## config.mk

```make
export PLATFORM = ihp-sg13g2
export DESIGN_NAME = ahb_slave_regbank
export DESIGN_NICKNAME = d
export VERILOG_FILES = /design/src/rtl/ahb_slave_regbank.sv
export SDC_FILE = /design/constraint.sdc
export NUM_CORES = 1
export LEC_CHECK = 0
export ABC_AREA = 1
export BUFFER_PORTS_ARGS = -buffer_cell sg13g2_buf_2
export CAP_MARGIN = 15
export CORE_MARGIN = 30
export CORE_UTILIZATION = 53
export DETAILED_ROUTE_END_ITERATION = 12
export GPL_TIMING_DRIVEN = 0
export PLACE_DENSITY_LB_ADDON = 0.25
export SYNTH_ARGS = -nofsm -noshare
export SYNTH_HDL_FRONTEND = slang
export SYNTH_SLANG_ARGS = --single-unit
```

## constraint.sdc

```tcl
create_clock -name hclk -period 3.9 [get_ports hclk]
set_input_delay 0.195 -clock hclk [delete_from_list [all_inputs] [get_ports hclk]]
set_output_delay 0.195 -clock hclk [all_outputs]
set_load 0.02 [all_outputs]
```

## src/rtl/ahb_slave_regbank.sv

```systemverilog
// AHB-Lite slave register bank: NUM_REGS byte-lane writable registers plus a
// read-only status word at index NUM_REGS. Address and data phases overlap;
// each OKAY data phase can be stretched by WAIT_STATES cycles, and illegal
// accesses get the two-cycle ERROR response without touching any register.
module ahb_slave_regbank #(
  parameter int                    DATA_WIDTH  = 32,
  parameter int                    NUM_REGS    = 4,
  parameter int                    ADDR_WIDTH  = 8,
  parameter int                    WAIT_STATES = 0,
  parameter logic [DATA_WIDTH-1:0] RESET_VAL   = '0
) (
  input  logic                           hclk,
  input  logic                           hreset,
  input  logic                           hsel,
  input  logic [ADDR_WIDTH-1:0]          haddr,
  input  logic [1:0]                     htrans,
  input  logic                           hwrite,
  input  logic [2:0]                     hsize,
  input  logic [DATA_WIDTH-1:0]          hwdata,
  input  logic                           hready,
  input  logic [DATA_WIDTH-1:0]          status_in,
  output logic                           hreadyout,
  output logic                           hresp,
  output logic [DATA_WIDTH-1:0]          hrdata,
  output logic [NUM_REGS*DATA_WIDTH-1:0] reg_out,
  output logic [NUM_REGS-1:0]            wr_pulse
);

  localparam int NB   = DATA_WIDTH / 8;
  localparam int BB   = $clog2(NB);
  localparam int OFFW = (BB > 0) ? BB : 1;
  localparam int IDXW = $clog2(NUM_REGS + 1);
  localparam logic [3:0] WS = 4'(WAIT_STATES);

  typedef enum logic [1:0] {S_IDLE, S_WAIT, S_ERR1, S_ERR2} state_t;

  state_t state, state_nxt;
  logic [3:0] wait_cnt;

  // Latched address phase waiting for its data phase to complete
  logic            dp_vld;
  logic [IDXW-1:0] dp_idx;
  logic [OFFW-1:0] dp_off;
  logic [2:0]      dp_size;
  logic            dp_write;

  logic [DATA_WIDTH-1:0] regs [NUM_REGS];

  logic                  accept;
  logic                  addr_err;
  logic [ADDR_WIDTH-1:0] a_idx_full;
  logic [OFFW-1:0]       a_off;
  logic [7:0]            a_align_mask;
  logic                  completing;
  logic                  do_write;
  logic [NB-1:0]         lane_en;
  logic [NUM_REGS-1:0]   reg_sel;
  logic                  trans_unused;

  // htrans[0] only separates SEQ from NONSEQ / BUSY from IDLE; both pairs behave alike here
  assign trans_unused = htrans[0];

  // A new address phase is only taken while this slave is itself ready
  assign accept       = hsel & hready & htrans[1] & hreadyout;
  assign a_idx_full   = haddr >> BB;
  assign a_off        = (BB > 0) ? haddr[OFFW-1:0] : '0;
  assign a_align_mask = (8'd1 << hsize) - 8'd1;
  assign addr_err     = (a_idx_full > ADDR_WIDTH'(NUM_REGS))
                      | (hwrite & (a_idx_full == ADDR_WIDTH'(NUM_REGS)))
                      | (hsize > 3'(BB))
                      | ((8'(a_off) & a_align_mask) != 8'd0);

  // The completion cycle is the IDLE-state cycle that still owns a pending OKAY phase
  assign completing = (state == S_IDLE) & dp_vld;
  assign do_write   = completing & dp_write;

  // Byte lanes covered by the pending transfer, and which register it targets
  always_comb begin
    lane_en = '0;
    reg_sel = '0;
    for (int b = 0; b < NB; b++) begin
      lane_en[b] = (b >= int'(dp_off)) && (b < int'(dp_off) + (1 << dp_size));
    end
    for (int i = 0; i < NUM_REGS; i++) begin
      reg_sel[i] = do_write && (dp_idx == IDXW'(i));
    end
  end

  // FSM state register
  always_ff @(posedge hclk or posedge hreset) begin
    if (hreset) state <= S_IDLE;
    else        state <= state_nxt;
  end

  // FSM next-state logic
  always_comb begin
    state_nxt = state;
    case (state)
      S_IDLE, S_ERR2: begin
        if (accept) begin
          if (addr_err)             state_nxt = S_ERR1;
          else if (WAIT_STATES > 0) state_nxt = S_WAIT;
          else                      state_nxt = S_IDLE;
        end else begin
          state_nxt = S_IDLE;
        end
      end
      S_WAIT:  if (wait_cnt <= 4'd1) state_nxt = S_IDLE;
      S_ERR1:  state_nxt = S_ERR2;
      default: state_nxt = S_IDLE;
    endcase
  end

  // FSM outputs: ready and response follow the state directly
  always_comb begin
    hreadyout = 1'b1;
    hresp     = 1'b0;
    case (state)
      S_WAIT:  hreadyout = 1'b0;
      S_ERR1:  begin hreadyout = 1'b0; hresp = 1'b1; end
      S_ERR2:  hresp = 1'b1;
      default: ;
    endcase
  end

  // Wait-state counter and pending-phase flag
  always_ff @(posedge hclk or posedge hreset) begin
    if (hreset) begin
      wait_cnt <= 4'd0;
      dp_vld   <= 1'b0;
    end else begin
      if (accept && !addr_err)  wait_cnt <= WS;
      else if (state == S_WAIT) wait_cnt <= wait_cnt - 4'd1;
      if (accept)               dp_vld <= ~addr_err;
      else if (completing)      dp_vld <= 1'b0;
    end
  end

  // Address-phase attributes carried into the data phase
  always_ff @(posedge hclk) begin
    if (accept) begin
      dp_idx   <= a_idx_full[IDXW-1:0];
      dp_off   <= a_off;
      dp_size  <= hsize;
      dp_write <= hwrite;
    end
  end

  // Register storage: commit enabled byte lanes at the end of the completion cycle
  always_ff @(posedge hclk or posedge hreset) begin
    if (hreset) begin
      for (int i = 0; i < NUM_REGS; i++) regs[i] <= RESET_VAL;
    end else begin
      for (int i = 0; i < NUM_REGS; i++) begin
        if (reg_sel[i]) begin
          for (int b = 0; b < NB; b++) begin
            if (lane_en[b]) regs[i][8*b +: 8] <= hwdata[8*b +: 8];
          end
        end
      end
    end
  end

  // One-cycle strobe following each committed register write
  always_ff @(posedge hclk or posedge hreset) begin
    if (hreset) wr_pulse <= '0;
    else        wr_pulse <= reg_sel;
  end

  // Read data is driven only in a read completion cycle, zero otherwise
  always_comb begin
    hrdata = '0;
    if (completing && !dp_write) begin
      if (dp_idx == IDXW'(NUM_REGS)) hrdata = status_in;
      for (int i = 0; i < NUM_REGS; i++) begin
        if (dp_idx == IDXW'(i)) hrdata = regs[i];
      end
    end
  end

  genvar gi;
  generate
    for (gi = 0; gi < NUM_REGS; gi++) begin : g_flat
      assign reg_out[gi*DATA_WIDTH +: DATA_WIDTH] = regs[gi];
    end
  endgenerate

endmodule

```

==> results.txt <==
Outcome -> finished, violations left
Failing checks -> fanout limit
Worst-path fanout max -> 8
DRT Wirelength -> 49300 um
Multi-input logic area -> 6110 sq um
Final setup fails -> 0
Fin crit share -> 61.6%
CTS max path bufs -> 3
Starting Density -> 53.6%
Total global routing overflow -> 0
Post-place setup slack -> 1.75 ns
Arr. time, crit path -> 2.21 ns
Worst-path clk slew -> 0.03 ns
Post-Syn Area -> 14200 sq um
Commonest non-fill, non-tap cell in the layout -> nand2_1
Vias in the first global route -> 8360
Critical path buffers and inverters -> 8
Tmin final -> 2.40 ns
Site Rows -> 43
Peak supply drop -> 6.99 mV
Yosys reg bits -> 148
Leakage -> 610 nW
Setup Crit Path Kind -> reg -> out
Initial antenna violation count -> 0
CP peak stage delay -> 0.23 ns
Pins Over Slew Limit -> 0
Max-cap viol count -> 0
CTS buffer count -> 49
Largest net degree at the start of global routing -> 17
# DRC -> 0
Crit-path slowest cell -> buf_1
Setup TNS -> 0 ns
Sequential share of the synthesized area -> 51.0%
PortBufs -> 246
Max-fanout violation count -> 1
Slew margin rel. -> 85.1%
Final nets -> 1469
CP required -> 3.70 ns
Fin cells -> 1397
Io pins -> 248
Commonest non-fill, non-tap cells in the layout -> nand2_1 (313), buf_2 (255), nand3_1 (203), dfrbpq_1 (148), buf_1 (119)
Avg Vias per Cell -> 6.17
Final hold vios -> 0
Routed wire per std cell -> 35.3 um
DRT Pass-1 Iters -> 4
RSZ-0062 raised after global routing -> false
Layout cell share with drive strength beyond 1 -> 25.0%
Placed cells -> 1313
Slew @ Worst Pin -> 0.373 ns
Routed via count -> 8626
Pwr per Cell Area -> 293 nW/um^2
N_diodes -> 0
Number of synthesis warnings -> 1
Setup crit start kind -> register
Register area -> 7250 sq um
CTS tree -> built
# clock sinks -> 148
CTS root buffer -> buf_8
Fillers -> 1283
Height of the die -> 224 um
Die area -> 50100 sq um
H-tree depth reported by CTS -> 5
Mean Syn Cell Area -> 14.6 sq um
Post-synth cell types -> 22
Delay-heaviest family, CP -> buffers and inverters
Total power -> 5.58 mW
Clk_skew -> 0.00872 ns
GRT Util Overall -> 12.6%
GPL Wtd Cong -> 0.584
Detail Route Antenna Nets -> 0
Die Span X -> 224 um
Core Area -> 26500 sq um
Post-CTS sizing -> 0
CP endpoint kind -> output port
Final WS setup -> 1.50 ns
Max Freq -> 417 MHz
Min-delay worst type -> in -> reg
Initial drt markers -> 541
Worst path cell trace -> buf_4 -> buf_4 -> buf_1 -> nor2_1 -> buf_2 -> buf_1 -> buf_2 -> buf_1 -> nand3_1 -> nand2_1 -> nor2_1 -> a21oi_1 -> buf_2
Clk Latency, worst-skew pair -> 0.38 ns
Well Taps -> 0
Cells after Synth -> 973
Post-DP HPWL -> 38200 um
Layout Area Growth over Synthesis -> 34.2%
First-pass GRT wire length -> 69500 um
## synthesized netlist by cell type
cell type | count | area [sq um]
or2_1 | 1 | 9.07
tiehi | 1 | 7.26
nand2b_1 | 2 | 18.1
xnor2_1 | 3 | 43.5
nor2_2 | 3 | 32.7
nand3_1 | 203 | 1840
nor2b_1 | 61 | 553
a21o_1 | 1 | 12.7
o21ai_1 | 13 | 118
buf_4 | 6 | 87.1
buf_2 | 9 | 81.6
nor2_1 | 57 | 414
a21oi_1 | 58 | 526
inv_1 | 23 | 125
nor3_2 | 3 | 49.0
dfrbpq_1 | 148 | 7250
inv_2 | 1 | 7.26
nand2_2 | 19 | 207
nor3_1 | 2 | 18.1
buf_1 | 33 | 240
nand2_1 | 313 | 2270
buf_8 | 13 | 307
## repair_timing
item	CTS	global route
hold endpoints to repair	40	2
setup buffers	0	0
endpoints found under the setup margin	0	0
hold buffers	21	2
## layer usage
layer	wire length (um)	part of all wire, %	global-route usage, %	vias to the layer above
Metal5	100	0.20	0	-
Metal4	3180	6.5	0.675	18
Metal3	22000	45	20.4	405
Metal2	24000	49	30.5	4076
Metal1	-	-	-	4127
## flip-flops by register name, indices dropped and copies added, names as in the netlist
name and cells:
wait_cnt 4, state 2, wr_pulse 4, dp_vld 1, reg_out 128, dp_write 1
dp_size 3, dp_idx 3, dp_off 2
## metrics by stage
| step | instance area (sq um) | util [%] | hold slack (ns) |
|---|---|---|---|
| after global placement | 16500 | 62.2 | 0.283 |
| after global routing | 19100 | 71.9 | 0.00198 |
| after floorplan | 14300 | - | 0.285 |
| final | 19100 | 71.9 | 0.0232 |
| after detailed placement | 17100 | 64.6 | 0.287 |
| after CTS | 19000 | 71.8 | 0.0000445 |
## kinds of logic after synthesis
| logic type | Yosys count | synth area share (%) |
|---|---|---|
| compound gates | 72 | 4.62 |
| xor+xnor | 3 | 0.306 |
| buf+inv | 85 | 5.96 |
| flops | 148 | 51.0 |
| other cells | 1 | 0.0510 |
| simple gates | 664 | 38.1 |
## cell type report
class | count | share of cell area [%]
clock buffer | 49 | 7.88
inverter | 24 | 0.694
clock inverter | 12 | 0.342
tie | 9 | 0.342
timing repair buffer | 355 | 16.9
multi-input combinational | 739 | 32.0
sequential | 148 | 38.0
buffer | 61 | 3.75
## path summary, 6_finish.rpt
path,start,to,slack (ns),cells past startpoint
min in group asynchronous,hreset,reg_out[74]$_DFFE_PP0P_,0.36,4
worst max-delay path,dp_idx[0]$_DFFE_PP_,hrdata[25],1.50,13
worst min register to register,reg_out[107]$_DFFE_PP0P_,reg_out[107]$_DFFE_PP0P_,0.29,2
worst max register to register,dp_idx[1]$_DFFE_PP_,reg_out[113]$_DFFE_PP0P_,1.69,12
worst min-delay path,haddr[1],dp_off[1]$_DFFE_PP_,0.02,3
max in group asynchronous,hreset,reg_out[62]$_DFFE_PP0P_,2.88,7
## power breakdown
part	internal (mW)	switching, mW
Clock	1.22	0.559
Combinational	0.506	1.09
Sequential	2.11	0.0855
## worst min-delay path, stage by stage
cell	delay (ns)
buf_2	0.06
nand2_1	0.05
o21ai_1	0.04
No activity file was read; power rests on OpenSTA's default activity.
